This design was run with a modified .lib file in place of the original IHP SG13G2 PDK's. Gate delays, capacitances and power were changed (see the excerpt below), so these are not the results of the original IHP SG13G2. The PDK's .lef, .gds and wire RC files are unchanged.

## src/rtl/fifo_wr_arbiter.sv

```systemverilog
// fifo_wr_arbiter: round-robin arbiter that shares the write port of a single
// synch_fifo among NUM_REQ valid/ready requesters. A winner owns the port for
// a burst of up to BURST_MAX beats, and is only granted when the FIFO has room
// for a full burst.
module fifo_wr_arbiter #(
  parameter int NUM_REQ    = 4,
  parameter int ID_W       = 2,
  parameter int FIFO_WIDTH = 32,
  parameter int FIFO_PTR   = 4,
  parameter int BURST_MAX  = 4
) (
  input  logic                          fifo_clk,
  input  logic                          rst,
  input  logic [NUM_REQ-1:0]            req_valid,
  input  logic [NUM_REQ*FIFO_WIDTH-1:0] req_data,
  output logic [NUM_REQ-1:0]            req_ready,
  input  logic                          fifo_full,
  input  logic [FIFO_PTR:0]             fifo_room_avail,
  output logic                          fifo_wren,
  output logic [FIFO_WIDTH-1:0]         fifo_wrdata,
  output logic                          grant_valid,
  output logic [ID_W-1:0]               grant_id
);

  localparam int              CNT_W       = $clog2(BURST_MAX + 1);
  localparam logic [FIFO_PTR:0] ROOM_NEED = (FIFO_PTR + 1)'(BURST_MAX);
  localparam logic [CNT_W-1:0] LAST_BEAT  = CNT_W'(BURST_MAX - 1);
  localparam logic [ID_W-1:0]  LAST_ID_RST = ID_W'(NUM_REQ - 1);

  typedef enum logic {
    IDLE,
    GRANT
  } state_t;

  state_t                state, state_nxt;
  logic [ID_W-1:0]       last_id, last_id_nxt;
  logic [ID_W-1:0]       grant_id_nxt;
  logic [CNT_W-1:0]      beat_cnt, beat_cnt_nxt;
  logic [FIFO_WIDTH-1:0] req_word [NUM_REQ];
  logic                  win_found;
  logic [ID_W-1:0]       win_id;
  logic [ID_W-1:0]       cand;
  logic                  beat;

  // Unpack the flat data bus so the owner's word can be picked by index.
  for (genvar i = 0; i < NUM_REQ; i++) begin : g_unpack
    assign req_word[i] = req_data[i*FIFO_WIDTH +: FIFO_WIDTH];
  end

  // Round-robin search starting just after the last released requester,
  // so the previous owner is always considered last.
  always_comb begin
    win_found = 1'b0;
    win_id    = '0;
    cand      = '0;
    for (int k = 1; k <= NUM_REQ; k++) begin
      cand = ID_W'((int'(last_id) + k) % NUM_REQ);
      if (!win_found && req_valid[cand]) begin
        win_found = 1'b1;
        win_id    = cand;
      end
    end
  end

  // State register; reset drops any grant and restarts priority at requester 0.
  always_ff @(posedge fifo_clk or posedge rst) begin
    if (rst) begin
      state    <= IDLE;
      last_id  <= LAST_ID_RST;
      beat_cnt <= '0;
      grant_id <= '0;
    end else begin
      state    <= state_nxt;
      last_id  <= last_id_nxt;
      beat_cnt <= beat_cnt_nxt;
      grant_id <= grant_id_nxt;
    end
  end

  // Next-state and output decode: arbitrate in IDLE, stream beats in GRANT,
  // stall on full and release on burst limit or when the owner drops valid.
  always_comb begin
    state_nxt    = state;
    last_id_nxt  = last_id;
    beat_cnt_nxt = beat_cnt;
    grant_id_nxt = grant_id;
    req_ready    = '0;
    fifo_wren    = 1'b0;
    fifo_wrdata  = '0;
    grant_valid  = 1'b0;
    beat         = 1'b0;
    unique case (state)
      IDLE: begin
        if (win_found && (fifo_room_avail >= ROOM_NEED)) begin
          state_nxt    = GRANT;
          grant_id_nxt = win_id;
          beat_cnt_nxt = '0;
        end
      end
      GRANT: begin
        grant_valid         = 1'b1;
        req_ready[grant_id] = ~fifo_full;
        beat                = req_valid[grant_id] & ~fifo_full;
        fifo_wren           = beat;
        fifo_wrdata         = beat ? req_word[grant_id] : '0;
        if (!fifo_full) begin
          if (!req_valid[grant_id]) begin
            state_nxt    = IDLE;
            last_id_nxt  = grant_id;
            beat_cnt_nxt = '0;
          end else if (beat_cnt == LAST_BEAT) begin
            state_nxt    = IDLE;
            last_id_nxt  = grant_id;
            beat_cnt_nxt = '0;
          end else begin
            beat_cnt_nxt = beat_cnt + CNT_W'(1);
          end
        end
      end
      default: state_nxt = IDLE;
    endcase
  end

endmodule

```

## config.mk

```make
export PLATFORM = ihp-sg13g2
export DESIGN_NAME = fifo_wr_arbiter
export DESIGN_NICKNAME = d
export VERILOG_FILES = /design/src/rtl/fifo_wr_arbiter.sv
export SDC_FILE = /design/constraint.sdc
export NUM_CORES = 1
export LEC_CHECK = 0
export ABC_AREA = 1
export BUFFER_PORTS_ARGS = -buffer_cell sg13g2_buf_4
export CORE_UTILIZATION = 38
export CTS_BUF_LIST = sg13g2_buf_4
export DETAILED_ROUTE_END_ITERATION = 10
export LIB_FILES = /design/modified/sg13g2_stdcell_typ_1p20V_25C.lib
export PLACE_DENSITY = 0.91
export SYNTH_ARGS = -nofsm -noshare
export SYNTH_HDL_FRONTEND = slang
export SYNTH_SLANG_ARGS = --single-unit
```

## constraint.sdc

```tcl
create_clock -name fifo_clk -period 2 [get_ports fifo_clk]
set_clock_uncertainty 0.05 [all_clocks]
set_input_delay 0.1 -clock fifo_clk [delete_from_list [all_inputs] [get_ports fifo_clk]]
set_output_delay 0.1 -clock fifo_clk [all_outputs]
set_load 0.1 [all_outputs]
```

## ihp-sg13g2_excerpts/config.mk

```make
# Excerpt of ihp-sg13g2/config.mk
# A value set with ?= is a default, which the design's own settings replace.
export DONT_USE_CELLS += \
sg13g2_lgcp_1 \
sg13g2_sighold \
sg13g2_slgcp_1 \
sg13g2_dfrbp_2
export MIN_ROUTING_LAYER    ?= Metal2
export MAX_ROUTING_LAYER    ?= Metal5
```

## ihp-sg13g2_excerpts/tech.lef

```lef
# Excerpt of ihp-sg13g2/lef/sg13g2_tech.lef
LAYER Metal1
  TYPE ROUTING ;
  DIRECTION HORIZONTAL ;
  PITCH 0.42 ;
  WIDTH 0.16 ;
END Metal1
LAYER Metal2
  TYPE ROUTING ;
  DIRECTION VERTICAL ;
  PITCH 0.48 ;
  WIDTH 0.20 ;
END Metal2
LAYER Metal3
  TYPE ROUTING ;
  DIRECTION HORIZONTAL ;
  PITCH 0.42 ;
  WIDTH 0.20 ;
END Metal3
LAYER Metal4
  TYPE ROUTING ;
  DIRECTION VERTICAL ;
  PITCH 0.48 ;
  WIDTH 0.20 ;
END Metal4
LAYER Metal5
  TYPE ROUTING ;
  DIRECTION HORIZONTAL ;
  PITCH 0.42 ;
  WIDTH 0.20 ;
END Metal5
# Excerpt of ihp-sg13g2/lef/sg13g2_stdcell.lef
SITE CoreSite
  CLASS CORE ;
  SIZE 0.48 BY 3.78 ;
END CoreSite
```

## ihp-sg13g2_excerpts/setRC.tcl

```tcl
# Excerpt of ihp-sg13g2/setRC.tcl
# kohm/um and pF/um, for estimates until the routed wires are extracted.
set_layer_rc -layer Metal2 -resistance 2.53519E-03 -capacitance 1.69121E-04
set_layer_rc -layer Metal3 -resistance 1.54329E-03 -capacitance 1.82832E-04
set_layer_rc -layer Metal4 -resistance 6.31424E-04 -capacitance 1.66454E-04
set_layer_rc -layer Metal5 -resistance 6.84051E-04 -capacitance 8.57431E-05
set_wire_rc -signal -resistance 2.07259E-03 -capacitance 1.73072E-04
set_wire_rc -clock -resistance 2.48603E-03 -capacitance 1.44812E-04
```

## ihp-sg13g2_excerpts/modified/cells.lib

```liberty
/* modified .lib (not the original values) */
/* Excerpt of the modified library that the flow read. It holds, for a selection of cell families,
   the type with the most instances after synthesis of run 1. Some cells of the worst setup path
   after synthesis of run 1 are included. Some of that path's arcs have their delay table, with only
   the index points near the path's slews and loads. Of an arc's conditions, only those that set its
   delay on the path are kept. The other tables are samples, cut to their first index points. Other
   cells, attributes and tables are omitted. */
/* /design/modified/sg13g2_stdcell_typ_1p20V_25C.lib (modified) */
library (sg13g2_stdcell_typ_1p20V_25C) {
  delay_model : table_lookup;
  capacitive_load_unit (1,pf);
  leakage_power_unit : "1pW";
  time_unit : "1ns";
  voltage_unit : "1V";
  input_threshold_pct_fall : 50;
  input_threshold_pct_rise : 50;
  nom_voltage : 1.2;
  output_threshold_pct_fall : 50;
  output_threshold_pct_rise : 50;
  slew_lower_threshold_pct_fall : 20;
  slew_lower_threshold_pct_rise : 20;
  slew_upper_threshold_pct_fall : 80;
  slew_upper_threshold_pct_rise : 80;
  power_lut_template (POWER_7x7ds1) {
    variable_1 : input_transition_time;
    variable_2 : total_output_net_capacitance;
  }
  lu_table_template (TIMING_DELAY_7x7ds1) {
    variable_1 : input_net_transition;
    variable_2 : total_output_net_capacitance;
  }
  power_lut_template (passive_POWER_7x1ds1) {
    variable_1 : input_transition_time;
  }
  cell (sg13g2_a21oi_1) {
    area : 9.072;
    pin (Y) {
      direction : "output";
      function : "!((A1*A2)+B1)";
      timing () {
        related_pin : "B1";
        timing_sense : negative_unate;
        timing_type : combinational;
        when : "(A1 * !A2)";
        cell_rise (TIMING_DELAY_7x7ds1) {
          index_1 ("0.0186, 0.0966");
          index_2 ("0.0648, 0.108, 0.18");
          values ( \
            "0.484602, 0.774309, 1.25672", \
            "0.526298, 0.816471, 1.29913" \
          );
        }
      }
    }
    pin (A1) {
      direction : "input";
      capacitance : 0.0030742;
    }
    pin (A2) {
      direction : "input";
      capacitance : 0.00311048;
    }
    pin (B1) {
      direction : "input";
      capacitance : 0.00293586;
    }
  }
  cell (sg13g2_a22oi_1) {
    area : 10.8486;
    cell_leakage_power : 144.42;
    pin (Y) {
      direction : "output";
      function : "!((A1*A2)+(B1*B2))";
      internal_power () {
        related_pin : "B2";
        rise_power (POWER_7x7ds1) {
          index_1 ("0.0186, 0.0966, 0.174");
          index_2 ("0.001, 0.0234, 0.039");
          values ( \
            "0.00261978, 0.00286716, 0.00285522", \
            "0.00235169, 0.00263824, 0.00269941", \
            "0.00240475, 0.00261859, 0.00260995" \
          );
        }
      }
    }
    pin (A1) {
      direction : "input";
      capacitance : 0.00316568;
    }
    pin (A2) {
      direction : "input";
      capacitance : 0.0031576;
    }
    pin (B1) {
      direction : "input";
      capacitance : 0.00309863;
    }
    pin (B2) {
      direction : "input";
      capacitance : 0.0030757;
    }
  }
  cell (sg13g2_buf_1) {
    area : 7.2576;
    cell_leakage_power : 233.872;
    pin (X) {
      direction : "output";
      function : "A";
      timing () {
        related_pin : "A";
        timing_sense : positive_unate;
        timing_type : combinational;
        cell_rise (TIMING_DELAY_7x7ds1) {
          index_1 ("0.0186, 0.0966");
          index_2 ("0.001, 0.0234, 0.039");
          values ( \
            "0.0407547, 0.0945583, 0.130291", \
            "0.0680389, 0.122367, 0.158157" \
          );
        }
      }
    }
    pin (A) {
      direction : "input";
      capacitance : 0.00205968;
    }
  }
  cell (sg13g2_dfrbpq_1) {
    area : 48.9888;
    cell_leakage_power : 924.034;
    pin (Q) {
      direction : "output";
      function : "IQ";
      timing () {
        related_pin : "CLK";
        timing_sense : non_unate;
        timing_type : rising_edge;
        cell_rise (TIMING_DELAY_7x7ds1) {
          index_1 ("0.0186, 0.0966");
          index_2 ("0.0648, 0.108, 0.18");
          values ( \
            "0.370416, 0.501912, 0.721007", \
            "0.412111, 0.543694, 0.762928" \
          );
        }
      }
    }
    pin (CLK) {
      direction : "input";
      capacitance : 0.00312974;
      internal_power () {
        rise_power (passive_POWER_7x1ds1) {
          index_1 ("0.0186, 0.0966");
          values ( \
            "0.00640714, 0.00618309" \
          );
        }
      }
    }
    pin (D) {
      direction : "input";
      capacitance : 0.00160417;
    }
    pin (RESET_B) {
      direction : "input";
      capacitance : 0.00574793;
    }
    ff (IQ,IQN) {
      clear : "RESET_B'";
      clocked_on : "CLK";
      next_state : "D";
    }
  }
  cell (sg13g2_inv_1) {
    area : 5.4432;
    cell_leakage_power : 115.926;
    pin (Y) {
      direction : "output";
      function : "!(A)";
    }
    pin (A) {
      direction : "input";
      capacitance : 0.00246601;
    }
  }
  cell (sg13g2_inv_2) {
    area : 7.2576;
    pin (Y) {
      direction : "output";
      function : "!(A)";
      timing () {
        related_pin : "A";
        timing_sense : negative_unate;
        timing_type : combinational;
        cell_fall (TIMING_DELAY_7x7ds1) {
          index_1 ("0.0186, 0.0966, 0.174, 0.3294");
          index_2 ("0.001, 0.0468");
          values ( \
            "0.0200712, 0.0831336", \
            "0.039693, 0.136009", \
            "0.0498362, 0.17538", \
            "0.062562, 0.234176" \
          );
        }
      }
    }
    pin (A) {
      direction : "input";
      capacitance : 0.0048804;
    }
  }
  cell (sg13g2_inv_4) {
    area : 10.8864;
    pin (Y) {
      direction : "output";
      function : "!(A)";
      timing () {
        related_pin : "A";
        timing_sense : negative_unate;
        timing_type : combinational;
        cell_fall (TIMING_DELAY_7x7ds1) {
          index_1 ("0.174, 0.3294, 0.6408");
          index_2 ("0.001, 0.0936");
          values ( \
            "0.0463233, 0.175887", \
            "0.0578316, 0.234848", \
            "0.0734177, 0.321741" \
          );
        }
      }
    }
    pin (A) {
      direction : "input";
      capacitance : 0.00965015;
    }
  }
  cell (sg13g2_nand2_1) {
    area : 7.2576;
    cell_leakage_power : 125.931;
    pin (Y) {
      direction : "output";
      function : "!(A*B)";
      timing () {
        related_pin : "A";
        timing_sense : negative_unate;
        timing_type : combinational;
        cell_rise (TIMING_DELAY_7x7ds1) {
          index_1 ("0.0186, 0.0966");
          index_2 ("0.001, 0.0234, 0.039");
          values ( \
            "0.0249898, 0.0955463, 0.143106", \
            "0.0480762, 0.142464, 0.19172" \
          );
        }
      }
    }
    pin (A) {
      direction : "input";
      capacitance : 0.00253962;
    }
    pin (B) {
      direction : "input";
      capacitance : 0.00262075;
    }
  }
  cell (sg13g2_nor2_1) {
    area : 7.2576;
    cell_leakage_power : 164.189;
    pin (Y) {
      direction : "output";
      function : "!(A+B)";
      internal_power () {
        related_pin : "B";
        rise_power (POWER_7x7ds1) {
          index_1 ("0.0186, 0.0966, 0.174");
          index_2 ("0.001, 0.0234, 0.039");
          values ( \
            "0.00193233, 0.00229375, 0.00229592", \
            "0.00186016, 0.00207464, 0.00210536", \
            "0.00199346, 0.0020555, 0.00207197" \
          );
        }
      }
    }
    pin (A) {
      direction : "input";
      capacitance : 0.00261498;
    }
    pin (B) {
      direction : "input";
      capacitance : 0.00251039;
    }
  }
  cell (sg13g2_nor4_2) {
    area : 21.7728;
    pin (Y) {
      direction : "output";
      function : "!(A+B+C+D)";
      timing () {
        related_pin : "D";
        timing_sense : negative_unate;
        timing_type : combinational;
        cell_fall (TIMING_DELAY_7x7ds1) {
          index_1 ("0.0186, 0.0966");
          index_2 ("0.001, 0.0468");
          values ( \
            "0.0174499, 0.0563461", \
            "0.0349879, 0.0909823" \
          );
        }
      }
    }
    pin (A) {
      direction : "input";
      capacitance : 0.00495264;
    }
    pin (B) {
      direction : "input";
      capacitance : 0.00491676;
    }
    pin (C) {
      direction : "input";
      capacitance : 0.00487797;
    }
    pin (D) {
      direction : "input";
      capacitance : 0.00475921;
    }
  }
  cell (sg13g2_xnor2_1) {
    area : 14.5152;
    cell_leakage_power : 373.953;
    pin (Y) {
      direction : "output";
      function : "!(A^B)";
      timing () {
        related_pin : "A";
        timing_sense : non_unate;
        timing_type : combinational;
        cell_rise (TIMING_DELAY_7x7ds1) {
          index_1 ("0.0186, 0.0966");
          index_2 ("0.001, 0.0234, 0.039");
          values ( \
            "0.042429, 0.145404, 0.215551", \
            "0.0639115, 0.170495, 0.240926" \
          );
        }
      }
    }
    pin (A) {
      direction : "input";
      capacitance : 0.00618397;
    }
    pin (B) {
      direction : "input";
      capacitance : 0.00559714;
    }
  }
}
```

Results with the modified .lib:
Yosys cells after proc, flatten, opt, wreduce, memory -nomap -nowiden
Index checks and enable logic that the tools add are counted.
- register bits after elaboration: 8
- latch bits: 0
- memory bits (writable): 0
- ROM bits: 0
- input bits: 140
- output and inout port bits: 40
- word-level logic and storage cells: 77
- memories kept: 0
- add/subtract/negate cells: 5
- $mul: 0
- divide/modulo/power cells: 0
- $lt $le $gt $ge: 8
- equal/unequal tests: 4
- shifts and indexed selects: 0
- multiplexer cells: 40
- bitwise gates (word level): 5
- reductions and logical operators: 11
- operator list (kind ; count):
    $mux W32 ; 4
    $bmux W32 S2 ; 1
    $mux W1 ; 16
    $lt A2 B3 Y1 const B ; 5
    $mux W2 ; 6
    $mux W3 ; 4
    $bmux W1 S2 ; 5
    $pmux W3 S2 ; 1
    $ge A5 B3 Y1 const B ; 1
    $logic_and A1 B1 Y1 ; 5
    $add A2 B1 Y2 const B ; 2
    $add A2 B2 Y2 const B ; 2
    $and A4 B4 Y4 ; 1
    $mux W4 ; 1
    $ne A2 B2 Y1 const B ; 2
    $reduce_and A2 Y1 ; 2
    $add A3 B1 Y3 const B ; 1
    $eq A3 B2 Y1 const B ; 1
    $ge A3 B3 Y1 const B ; 1
    $logic_not A1 Y1 ; 3
    $not A2 Y3 ; 1
    $reduce_and A3 Y1 ; 1
    $demux W1 S2 ; 1
    $ge A2 B1 Y1 const B ; 1
    4 further kinds ; 5

Longest topological paths before layout
Gate-level depths: netlist of run 1.
- depth in word-level cells: 16
- mapped depth: 11
- mapped depth without buffers: 11

Worst setup path after synthesis of run 1
Ideal clock, no wire load.
- kind: register to output
- start: register grant_id[1]
- end: output fifo_wrdata[13]
- arrival time: 1.985 ns
- required time: 1.850 ns
- setup slack: -0.135 ns
- stages on the path, launching flop included: 9
- buffers on the path: 0
- cell sequence: dfrbpq_1 -> inv_4 -> nor2_2 -> inv_2 -> nor2_2 -> nor4_2 -> nor2_2 -> inv_8 -> a21oi_1
- cells in the longest elaborated chain, start to end: 6
- elaborated cells on any way between the ends: 9
- those cells by class: mux (7); bitwise (2)
- RTL lines (item ; line ; RTL):
    from (decl) ; 22 ; output logic [ID_W-1:0] grant_id
    from (signal assigned) ; 76 ; grant_id <= grant_id_nxt;
    $not A2 Y3 (implied by the code) ; 105 ; fifo_wrdata = beat ? req_word[grant_id] : '0;
    $bmux W32 S2 ; 105 ;
    $mux W32 (implied by the code) (2 in a row) ; 105 ;
    $mux W32 * ; 105 ;
    $mux W32 * ; 92 ; unique case (state)
    to (decl) ; 20 ; output logic [FIFO_WIDTH-1:0] fifo_wrdata,
Every way passes the cells marked *; elsewhere a longest branch is shown, timed or not. The select of a mux whose other input is x is not followed.

Worst setup path in the final report of run 1
- start: register grant_id[1]
- end: output fifo_wrdata[31]
Same word-level chain as after synthesis.

Cells and area after synthesis of run 1, for the excerpt's cell types
- instances and area (cell ; count ; area of all instances (um2)):
    a22oi_1 ; 64 ; 694.3
    nor2_1 ; 51 ; 370.1
    inv_1 ; 19 ; 103.4
    buf_1 ; 12 ; 87.1
    dfrbpq_1 ; 8 ; 391.9
    nand2_1 ; 7 ; 50.8
    inv_2 ; 5 ; 36.3
    a21oi_1 ; 3 ; 27.2
    nor4_2 ; 1 ; 21.8
    xnor2_1 ; 1 ; 14.5
    inv_4 ; 1 ; 10.9
    other types (11) ; 62 ; 892.7
    total ; 234 ; 2701.0

Cell delays on the worst setup path before layout of run 1
Ideal clock, no wire load.
- kind: register to output
- clock arrival at the launching flip-flop: 0.0000 ns
- arc by arc (cell ; arc ; edge in and out ; input slew (ns) ; fanout ; load (pF) ; arc delay (ns)):
    dfrbpq_1 ; CLK to Q ; rise to rise ; 0.0000 ; 5 ; 0.1224 ; 0.5357
    inv_4 ; A to Y ; rise to fall ; 0.5501 ; 3 ; 0.0122 ; 0.0963
    nor2_2 ; B to Y ; fall to rise ; 0.0876 ; 6 ; 0.0175 ; 0.0801
    inv_2 ; A to Y ; rise to fall ; 0.1023 ; 2 ; 0.0073 ; 0.0540
    nor2_2 ; B to Y ; fall to rise ; 0.0367 ; 1 ; 0.0049 ; 0.0358
    nor4_2 ; D to Y ; rise to fall ; 0.0308 ; 3 ; 0.0096 ; 0.0280
    nor2_2 ; B to Y ; fall to rise ; 0.0308 ; 2 ; 0.1196 ; 0.2840
    inv_8 ; A to Y ; rise to fall ; 0.3715 ; 6 ; 0.0546 ; 0.1123
    a21oi_1 ; B1 to Y ; fall to rise ; 0.0889 ; 1 ; 0.1000 ; 0.7586
- arrival time: 1.9848 ns
- required time: 1.8500 ns
- setup slack: -0.1348 ns

Results with the modified .lib:
==> impl_metrics.env, run 1 <==
export IMPL_route_layer_metal2_wl_um=6330
export IMPL_avgRoutedWirePerCell_um=28.5
export IMPL_path_max_fanout=8
export IMPL_via_count=2296
export IMPL_crit_top_cell="sg13g2_nor2_2"
export IMPL_placement_io_buffers=177
export IMPL_max_vdd_ir_drop_uv=9650
export IMPL_nNetsFinal=564
export IMPL_globalRoute_totalOverflow=0
export IMPL_ctsLongestPathBuffers=2
export IMPL_crit_chain="inv_4 -> nor2_2 -> inv_2 -> nor2_2 -> nor4_2 -> nor2_2 -> inv_8 -> buf_1 -> buf_1 -> a21oi_1 -> buf_4"
export IMPL_wl_metal3_um=5330
export IMPL_drt_vias_per_instance=5.44
export IMPL_cts_hold_repair_buffers=0
export IMPL_nWellTaps=0
export IMPL_finalWorstPathRequiredPeriod_ns=1.55
export IMPL_crit_type="flop to output pin"
export IMPL_area_delta_synth_final_pct=94.0
export IMPL_timing_critical_path_slowest_stage_cell="sg13g2_dfrbpq_1"
export IMPL_h_tree_depth=1
export IMPL_detail_route_drc_violations=0
export IMPL_reg2reg_setup_slack_ns=0.81
export IMPL_final_hold_violation_count=0
export IMPL_path_delay_family="buffers and inverters"
export IMPL_cts_tree="done"
export IMPL_chipWidth_um=119
export IMPL_rsz_0062_raised_after_global_routing="no"
export IMPL_power_per_cell_area_nw_per_um2=435
export IMPL_cp_start_kind="flop"
export IMPL_grtUsagemetal4_pct=0.433
export IMPL_dp_hpwl_um=11000
export IMPL_post_synth_and_or_nand_nor_area_fraction_pct=26.2
export IMPL_setup_total_negative_slack_ns=0
export IMPL_setup_viol=0
export IMPL_grt_pass1_wl_um=17200
export IMPL_cp_data_required_time_ns=1.85
export IMPL_post_synth_instance_area_um2=2700
export IMPL_run_status="complete, no violations"
export IMPL_drt_initial_drc_count=108
export IMPL_grt_max_degree=9
export IMPL_floorplan_initialDensity_pct=40.5
export IMPL_synth_seq_area_share_pct=14.5
export IMPL_chip_height_um=119
export IMPL_metal4RoutedLength_um=346
export IMPL_groute_layer_metal2_usage_pct=28.6
export IMPL_synthTopCellsByArea="sg13g2_a22oi_1, sg13g2_a21oi_2, sg13g2_dfrbpq_1, sg13g2_nor2_1, sg13g2_buf_16"
export IMPL_synth_lib_cells_used_distinct=22
export IMPL_max_cap_viol_count=0
export IMPL_post_synth_top_area_cell="sg13g2_a22oi_1"
export IMPL_postCtsResizedCells=0
export IMPL_worst_path_largest_cell_delay_ns=0.27
export IMPL_period_share_pct=77.3
export IMPL_placementRows=21
export IMPL_lkg_pwr_nw=260
export IMPL_synthesis_yosys_warnings=1
export IMPL_worstPathArrival_ns=1.40
export IMPL_synth_area_mux_share_pct=0
export IMPL_maxSlewHeadroom_pct=88.5
export IMPL_end_kind="output pin"
export IMPL_combinational_family_with_the_most_area_after_synthesis="compound AO/OA/AOI/OAI gates"
export IMPL_floorplan_die_area_um2=14200
export IMPL_wirelength_um=12000
export IMPL_cts_buffers_inserted=3
export IMPL_syn_nets=374
export IMPL_global_route_peak_usage_layer="Metal2"
export IMPL_synth_top_area_share_pct=25.7
export IMPL_number_of_max_fanout_violations_in_the_final_report=0
export IMPL_min_path_type="input pin to flop"
export IMPL_insertedDiodeCount=0
export IMPL_use_metal3_pct=16.4
export IMPL_core_um2=6670
export IMPL_antenna_found_initial=0
export IMPL_clock_pin_slew_on_the_worst_setup_and_hold_paths_ns=0.03
export IMPL_cts_num_sinks=8
export IMPL_pin_count=180
export IMPL_drtAntennaViolNets=0
export IMPL_drtPass1Iterations=4
export IMPL_timing_worst_slew_pin_value_ns=0.289
export IMPL_vias_in_the_first_global_route=2196
export IMPL_layout_drive_gt1_share_pct=54.5
export IMPL_slew_viol_final=0
export IMPL_synth_seq_cells=8
export IMPL_postSynthAreaPerCell_um2=11.6
export IMPL_synth_compound_area_share_pct=42.8
export IMPL_post_layout_total_power_w=0.00228
export IMPL_gpl_final_weighted_congestion=0.538
export IMPL_post_cts_repair_setup_buffers=0
export IMPL_fmaxAchievable_mhz=647
export IMPL_area_share_of_xor_xnor_cells_in_the_synthesized_design_pct=1.07
export IMPL_clk_latency_ns=0.13
export IMPL_grtUsageTotal_pct=11.0
export IMPL_cts_root_buffer="sg13g2_buf_4"
export IMPL_netlist_instances=234
export IMPL_cp_buffers_inverters=6
## worst paths after layout
check	end	start	cells after the start
setup / recovery	fifo_wrdata[31]	grant_id[1]	11
hold / removal	state	fifo_full	5
setup reg to reg	beat_cnt[0]	grant_id[0]	8
hold reg to reg	beat_cnt[2]	beat_cnt[2]	2
max in group asynchronous	grant_id[0]	rst	2
min in group asynchronous	beat_cnt[1]	rst	2
## kinds of logic (layout without fill, tap and decap cells)
logic type	after synthesis	count (layout)
AO/OA/AOI/OAI	97	97
AND/OR/NAND/NOR	85	85
buffers and inverters	42	230
flip-flops	8	8
XOR/XNOR	2	2
## synthesized netlist by cell type, drive strengths merged
cell type	n
nor2b	5
inv	26
nor2	59
a22oi	64
buf	16
nand2	9
nor4	1
xor2	1
dfrbpq	8
xnor2	1
nor3	11
a21oi	33
## state kept, by name, summed over array words and instances (netlist names)
| signal | cells |
|---|---|
| last_id | 2 |
| grant_id | 2 |
| beat_cnt | 3 |
| state | 1 |
## final cells by class
cell class	count	area [um2]
fill	316	1420
inverter	26	169
sequential	8	392
multi-input combinational	184	1900
clock buffer	3	43.5
timing repair buffer	201	2740
## where the power goes
group	internal (W)	switching, W	total (W)
Combinational	0.000489	0.00149	0.00198
Clock	0.0000307	0.0000351	0.0000659
Sequential	0.000180	0.0000510	0.000231
## worst register-to-register path, stage delays in order, from the launching register on
cell             delay, ns
sg13g2_dfrbpq_1       0.28
sg13g2_nor2_2         0.09
sg13g2_inv_1          0.06
sg13g2_nor2_1         0.03
sg13g2_nor4_2         0.14
sg13g2_nor2_2         0.07
sg13g2_inv_8          0.04
sg13g2_buf_1          0.16
sg13g2_a21oi_1        0.11
## per-stage QoR
| stage | setup slack (ns) | utilization, % | std cells | hold WS, ns | cell area [um2] |
|---|---|---|---|---|---|
| floorplan | -0.135 | - | 234 | 0.205 | 2700 |
| global placement | 0.623 | 78.0 | 419 | 0.228 | 5200 |
| detailed placement | 0.600 | 78.0 | 419 | 0.239 | 5200 |
| CTS | 0.453 | 78.6 | 422 | 0.142 | 5240 |
| global route | 0.347 | 78.6 | 422 | 0.166 | 5240 |
| finish | 0.454 | 78.6 | 422 | 0.141 | 5240 |
## layout by cell type, fill, tap and decap left out, drive strengths merged
cell type / n
buf: 204
a22oi: 64
nor2: 59
a21oi: 33
inv: 26
nor3: 11
nand2: 9
dfrbpq: 8
nor2b: 5
nor4: 1
xor2: 1
xnor2: 1
## layer usage
| metal | share of wire [%] | up-vias |
|---|---|---|
| Metal2 | 53 | 1029 |
| Metal3 | 44 | 45 |
| Metal5 | 0 | - |
| Metal1 | - | 1222 |
| Metal4 | 2.9 | 0 |
Note: power is estimated with default switching activity, not from simulation.
==> run 2, diff against run 1 <==
--- a/config.mk
+++ b/config.mk
@@ -7,11 +7,11 @@
 export LEC_CHECK = 0
 export ABC_AREA = 1
 export BUFFER_PORTS_ARGS = -buffer_cell sg13g2_buf_4
-export CORE_UTILIZATION = 38
+export CORE_UTILIZATION = 35
 export CTS_BUF_LIST = sg13g2_buf_4
 export DETAILED_ROUTE_END_ITERATION = 10
 export LIB_FILES = /design/modified/sg13g2_stdcell_typ_1p20V_25C.lib
-export PLACE_DENSITY = 0.91
+export PLACE_DENSITY = 0.89
 export SYNTH_ARGS = -nofsm -noshare
 export SYNTH_HDL_FRONTEND = slang
 export SYNTH_SLANG_ARGS = --single-unit
==> constraint.sdc (replaced) <==
create_clock -name fifo_clk -period 1.25 [get_ports fifo_clk]
set_clock_uncertainty 0.05 [all_clocks]
set_input_delay 0.0625 -clock fifo_clk [delete_from_list [all_inputs] [get_ports fifo_clk]]
set_output_delay 0.0625 -clock fifo_clk [all_outputs]
set_load 0.1 [all_outputs]
Results with the modified .lib:
==> run 2 against run 1 <==
First-iteration DRC count increased by 29%. Clock power increased by 79%. Sequential share of layout area decreased by 0.33 points. Die area increased by 6.0%. Utilization decreased by 2.1 points. Final cell count increased by 2.6%. Global-route usage decreased by 0.080 points. Flip-flop and latch count unchanged. Final area increased by 6.0%. Sequential power increased by 63%. Critical endpoint is now fifo_wrdata[20]. Largest cell class unchanged. Largest power group unchanged.
==> impl_metrics.env, run 2 (synthesis gave the netlist of run 1 again) <==
export IMPL_fmaxAchievable_mhz=813
export IMPL_end_kind="output pin"
export IMPL_final_core_utilization_pct=76.5
export IMPL_worstPathArrival_ns=1.12
export IMPL_largest_register="beat_cnt"
export IMPL_chip_height_um=123
export IMPL_swShare_pct=67.7
export IMPL_crit_type="flop to output pin"
export IMPL_drt_initial_drc_count=139
export IMPL_worst_path_largest_cell_delay_ns=0.25
export IMPL_finalWorstPathRequiredPeriod_ns=1.23
export IMPL_number_of_max_fanout_violations_in_the_final_report=0
export IMPL_pin_count=180
export IMPL_final_hold_violation_count=0
export IMPL_cp_data_required_time_ns=1.14
export IMPL_setup_total_negative_slack_ns=0
export IMPL_finalWorstSetupSlack_ns=0.0196
export IMPL_largestRegisters="beat_cnt: 3 flops, grant_id: 2 flops, last_id: 2 flops"
export IMPL_rsz_0062_raised_after_global_routing="yes"
export IMPL_dp_worst_setup_slack_ns=0.108
export IMPL_fillerInstances=303
export IMPL_layout_cells_most_common="sg13g2_buf_4"
export IMPL_p_clk_share_pct=3.0
export IMPL_slew_viol_final=0
export IMPL_drt_vias_per_instance=5.88
export IMPL_run_status="complete, no violations"
export IMPL_cts_root_buffer="sg13g2_buf_4"
export IMPL_cts_tree="done"
export IMPL_grt_pass1_wl_um=18500
export IMPL_path_delay_family="buffers and inverters"
export IMPL_h_tree_depth=1
export IMPL_floorplan_initialDensity_pct=37.2
export IMPL_antenna_found_initial=0
export IMPL_largest_register_ffs=3
export IMPL_chipWidth_um=123
export IMPL_path_max_fanout=8
export IMPL_grtUsageTotal_pct=10.9
export IMPL_ctsLongestPathBuffers=2
export IMPL_grt_max_degree=9
export IMPL_via_count=2547
export IMPL_nWellTaps=0
export IMPL_lkg_pwr_nw=324
export IMPL_placementRows=22
export IMPL_placement_io_buffers=177
export IMPL_maxSlewHeadroom_pct=89.2
export IMPL_min_path_type="input pin to flop"
export IMPL_wirelength_um=13300
export IMPL_power_report_internal_total_w=0.00127
export IMPL_max_vdd_ir_drop_uv=10200
export IMPL_power_per_cell_area_nw_per_um2=706
export IMPL_pwr_share_seq_pct=9.6
export IMPL_pwr_share_comb_pct=87.4
export IMPL_avgRoutedWirePerCell_um=30.7
export IMPL_cp_start_kind="flop"
export IMPL_setup_viol=0
export IMPL_clock_pin_slew_on_the_worst_setup_and_hold_paths_ns=0.03
export IMPL_power_net_switching_w=0.00266
export IMPL_timing_worst_slew_pin_value_ns=0.271
export IMPL_timing_critical_path_slowest_stage_cell="sg13g2_dfrbpq_2"
export IMPL_nNetsFinal=574
export IMPL_insertedDiodeCount=0
export IMPL_dp_hpwl_um=11200
export IMPL_max_cap_viol_count=0
export IMPL_area_delta_synth_final_pct=106
export IMPL_layout_drive_gt1_share_pct=58.2
export IMPL_cts_buffers_inserted=3
export IMPL_crit_chain="nand2_2 -> inv_2 -> buf_1 -> a22oi_1 -> a21oi_2 -> buf_4"
export IMPL_cts_num_sinks=8
export IMPL_detail_route_drc_violations=0
export IMPL_globalRoute_totalOverflow=0
export IMPL_drtPass1Iterations=4
export IMPL_floorplan_die_area_um2=15100
export IMPL_cp_buffers_inverters=3
export IMPL_gpl_final_weighted_congestion=0.659
export IMPL_period_share_pct=98.4
export IMPL_vias_in_the_first_global_route=2505
export IMPL_final_cell_mix="sg13g2_buf_4, sg13g2_a22oi_1, sg13g2_nor2_1"
export IMPL_core_um2=7260
export IMPL_drtAntennaViolNets=0
export IMPL_clk_latency_ns=0.14
==> run 2: cell type report <==
class | instances | area, um2 | area share [%]
Sequential cell | 8 | 397 | 7.15
Timing Repair Buffer | 211 | 3030 | 54.6
Clock buffer | 3 | 43.5 | 0.783
Inverter | 26 | 172 | 3.10
Clock inverter | 1 | 5.44 | 0.0979
Multi-Input combinational cell | 184 | 1910 | 34.3
==> run 2: timing repair <==
item	in CTS	in global routing
setup buffers	0	5
gates resized for setup	6	30
endpoints found under the setup margin	11	31
pin swaps	0	4
gates cloned	0	0
hold buffers	0	0
==> run 2: stage by stage <==
stage	cells	total power [W]	instance area [um2]	hold slack, ns
6_report	433	0.00392	5560	0.0905
3_5_place_dp	424	0.00358	5260	0.230
2_1_floorplan	234	0.00283	2720	0.167
5_1_grt	433	0.00415	5560	0.0963
3_3_place_gp	424	0.00350	5260	0.227
4_1_cts	428	0.00371	5320	0.0954
==> run 2: worst register-to-register path, stage by stage, from the launching register on <==
cell and delay (ns):
sg13g2_dfrbpq_1 0.25, sg13g2_buf_1 0.14, sg13g2_nor2_1 0.04, sg13g2_nor2_1 0.05, sg13g2_nor2_2 0.03, sg13g2_inv_1 0.04
sg13g2_nor2_1 0.03, sg13g2_nor2b_2 0.08, sg13g2_inv_1 0.05, sg13g2_nor3_1 0.10, sg13g2_nor2_1 0.03
==> run 2: worst paths after layout <==
check | startpoint | end | slack, ns | cells past startpoint
worst max-delay path | grant_id[0] | fifo_wrdata[20] | 0.02 | 6
worst min-delay path | fifo_full | state | 0.09 | 5
worst max register to register | last_id[0] | grant_id[1] | 0.22 | 10
worst min register to register | beat_cnt[1] | beat_cnt[1] | 0.26 | 2
max in group asynchronous | rst | last_id[0] | 0.80 | 2
min in group asynchronous | rst | state | 0.32 | 2
==> run 2: power groups by stage <==
stage                     registers (W)  logic [W]  clock network [W]
after floorplan                0.000512    0.00232                  0
after global placement         0.000377    0.00312                  0
after detailed placement       0.000381    0.00320                  0
after CTS                      0.000380    0.00322           0.000115
after global routing           0.000391    0.00363           0.000128
final                          0.000377    0.00343           0.000118
==> run 2: routing by layer <==
layer	wire length [um]	vias up	share of wire (%)	GRT usage, %
Metal5	27	-	0.20	0
Metal4	547	8	4.1	0.430
Metal3	5450	104	41	16.0
Metal2	7260	1195	55	28.8
Metal1	-	1240	-	-
==> run 3, diff against run 2 <==
==> constraint.sdc (replaced) <==
create_clock -name fifo_clk -period 1.25 [get_ports fifo_clk]
set_clock_uncertainty 0.05 [all_clocks]
set_input_delay 0.25 -clock fifo_clk [delete_from_list [all_inputs] [get_ports fifo_clk]]
set_output_delay 0.25 -clock fifo_clk [all_outputs]
set_load 0.1 [all_outputs]
Results with the modified .lib:
==> run 3 against run 2 <==
The run now ends with negative setup slack unresolved. Sequential power is 2% lower. Register-to-register slack better by 0.02 ns. Critical endpoint is now fifo_wrdata[4]. Final area grew 6.9%. Hold slack better by 0.15 ns. First-iteration DRC count unchanged. Critical path type unchanged. Critical path depth grew 4. Die area unchanged.
==> impl_metrics.env, run 3 (synthesis gave the netlist of run 1 again) <==
export IMPL_run_status="finished, violations left"
export IMPL_violations="negative setup slack"
export IMPL_largestRegisters="beat_cnt: 3 flops, grant_id: 2 flops, last_id: 2 flops"
export IMPL_power_report_internal_total_w=0.00148
export IMPL_hold_worst_slack_ns=0.244
export IMPL_rsz_0062_raised_after_global_routing="yes"
export IMPL_reg2reg_setup_slack_ns=0.24
export IMPL_nNetsFinal=580
export IMPL_min_path_type="flop to flop"
export IMPL_clk_latency_ns=0.13
export IMPL_lkg_pwr_nw=311
export IMPL_finalWorstSetupSlack_ns=-0.0969
export IMPL_dp_worst_setup_slack_ns=-0.000750
export IMPL_final_hold_violation_count=0
export IMPL_post_layout_total_power_w=0.00423
export IMPL_final_core_utilization_pct=81.8
export IMPL_r2r_start="last_id[0]"
export IMPL_nWellTaps=0
export IMPL_path_max_fanout=6
export IMPL_crit_end="fifo_wrdata[4]"
export IMPL_maxSlewHeadroom_pct=89.1
export IMPL_drt_initial_drc_count=139
export IMPL_power_net_switching_w=0.00275
export IMPL_top_layer="Metal5"
export IMPL_floorplan_initialDensity_pct=37.2
export IMPL_max_cap_viol_count=0
export IMPL_route_layer_metal2_wl_um=7320
export IMPL_cp_data_required_time_ns=0.95
export IMPL_grtUsageTotal_pct=12.3
export IMPL_end_kind="output pin"
export IMPL_core_um2=7260
export IMPL_period_share_pct=108
export IMPL_globalRoute_totalOverflow=0
export IMPL_ctsLongestPathBuffers=2
export IMPL_cts_buffers_inserted=3
export IMPL_pwr_share_seq_pct=8.7
export IMPL_setup_viol=32
export IMPL_r2r_end="grant_id[0]"
export IMPL_placement_io_buffers=177
export IMPL_wirelength_um=14300
export IMPL_critPathLaunch="grant_id[1]"
export IMPL_metal4RoutedLength_um=1280
export IMPL_cts_root_buffer="sg13g2_buf_4"
export IMPL_cts_tree="done"
export IMPL_dp_hpwl_um=11400
export IMPL_number_of_max_fanout_violations_in_the_final_report=0
export IMPL_clock_pin_slew_on_the_worst_setup_and_hold_paths_ns=0.03
export IMPL_worst_r2r_cell_count=11
export IMPL_timing_worst_slew_pin_value_ns=0.274
export IMPL_area_delta_synth_final_pct=120
export IMPL_insertedDiodeCount=0
export IMPL_worstPathArrival_ns=1.05
export IMPL_chip_height_um=123
export IMPL_layout_drive_gt1_share_pct=59.2
export IMPL_pin_count=180
export IMPL_finalWorstPathRequiredPeriod_ns=1.35
export IMPL_drtPass1Iterations=4
export IMPL_crit_type="flop to output pin"
export IMPL_p_clk_share_pct=2.6
export IMPL_cts_num_sinks=8
export IMPL_largest_register_ffs=3
export IMPL_avgRoutedWirePerCell_um=32.6
export IMPL_max_vdd_ir_drop_uv=9010
export IMPL_cp_start_kind="flop"
export IMPL_floorplan_die_area_um2=15100
export IMPL_fillerInstances=273
export IMPL_drtAntennaViolNets=0
export IMPL_gpl_final_weighted_congestion=0.646
export IMPL_chipWidth_um=123
export IMPL_power_per_cell_area_nw_per_um2=712
export IMPL_via_count=2688
export IMPL_placementRows=22
export IMPL_final_cell_mix="sg13g2_buf_4, sg13g2_a22oi_1, sg13g2_nor2_1"
export IMPL_wl_metal3_um=5720
export IMPL_setup_total_negative_slack_ns=-2.25
export IMPL_largest_register="beat_cnt"
export IMPL_grt_pass1_wl_um=20400
export IMPL_layout_cells_most_common="sg13g2_buf_4"
export IMPL_slew_viol_final=0
export IMPL_antenna_found_initial=0
export IMPL_swShare_pct=65.0
export IMPL_h_tree_depth=1
export IMPL_drt_vias_per_instance=6.12
export IMPL_detail_route_drc_violations=0
export IMPL_fmaxAchievable_mhz=742
export IMPL_pwr_share_comb_pct=88.7
export IMPL_grt_max_degree=9
export IMPL_vias_in_the_first_global_route=2605
==> run 3: cell count changes in the layout (fill, tap and decap cells not counted) <==
| cell | change |
|---|---|
| sg13g2_buf_16 | +1 |
| sg13g2_buf_2 | -13 |
| sg13g2_buf_4 | -3 |
| sg13g2_buf_8 | +21 |
| sg13g2_inv_1 | -1 |
| sg13g2_inv_2 | +1 |
| sg13g2_nor2_1 | -1 |
| sg13g2_nor2_2 | +1 |
==> run 3: cell type report <==
class,instances,area (um2),share of cell area (%)
clock buffer,3,43.5,0.733
clock inverter,1,5.44,0.0916
inverter,26,174,2.93
multi-input combinational,184,1910,32.1
sequential,8,397,6.68
timing repair buffer,217,3410,57.4
==> run 3: timing repair <==
action | in CTS | in global routing
pin swaps | 8 | 10
setup endpoints to repair | 32 | 33
hold buffers | 0 | 0
setup buffers | 9 | 3
gates resized for setup | 44 | 8
==> run 3: how the worst min path moves through the flow <==
stage                start  slack, ns  cells past startpoint          end
3_5_place_dp   beat_cnt[1]       0.24                      2  beat_cnt[1]
5_1_grt        beat_cnt[2]       0.27                      2  beat_cnt[2]
2_1_floorplan  beat_cnt[2]       0.22                      2  beat_cnt[2]
4_1_cts        beat_cnt[1]       0.25                      2  beat_cnt[1]
6_report       beat_cnt[1]       0.24                      2  beat_cnt[1]
3_3_place_gp   beat_cnt[2]       0.23                      2  beat_cnt[2]
==> run 3: power by group through the flow <==
stage	clock network [W]	logic (W)	registers [W]
4_1_cts	0.000115	0.00361	0.000368
3_5_place_dp	0	0.00333	0.000370
6_report	0.000110	0.00375	0.000368
2_1_floorplan	0	0.00232	0.000512
5_1_grt	0.000128	0.00398	0.000380
3_3_place_gp	0	0.00325	0.000365
==> run 3: critical path, stage by stage, from the launching register on <==
cell	delay [ns]
sg13g2_dfrbpq_2	0.25
sg13g2_inv_4	0.05
sg13g2_nor2_2	0.06
sg13g2_inv_2	0.05
sg13g2_nor2_2	0.04
sg13g2_nor4_2	0.03
sg13g2_nor2_2	0.08
sg13g2_inv_8	0.07
sg13g2_buf_8	0.08
sg13g2_a21oi_2	0.10
sg13g2_buf_8	0.11
==> run 3: routing by layer <==
layer / vias to the layer above / track usage (%)
Metal3: 188 / 17.5
Metal2: 1241 / 33.6
Metal5: - / 0
Metal4: 2 / 0.123
Metal1: 1257 / -
==> run 3: metrics by stage <==
stage | cell area (um2) | instances
3_3_place_gp | 5400 | 427
6_report | 5940 | 439
2_1_floorplan | 2720 | 234
3_5_place_dp | 5400 | 427
5_1_grt | 5940 | 439
4_1_cts | 5890 | 440
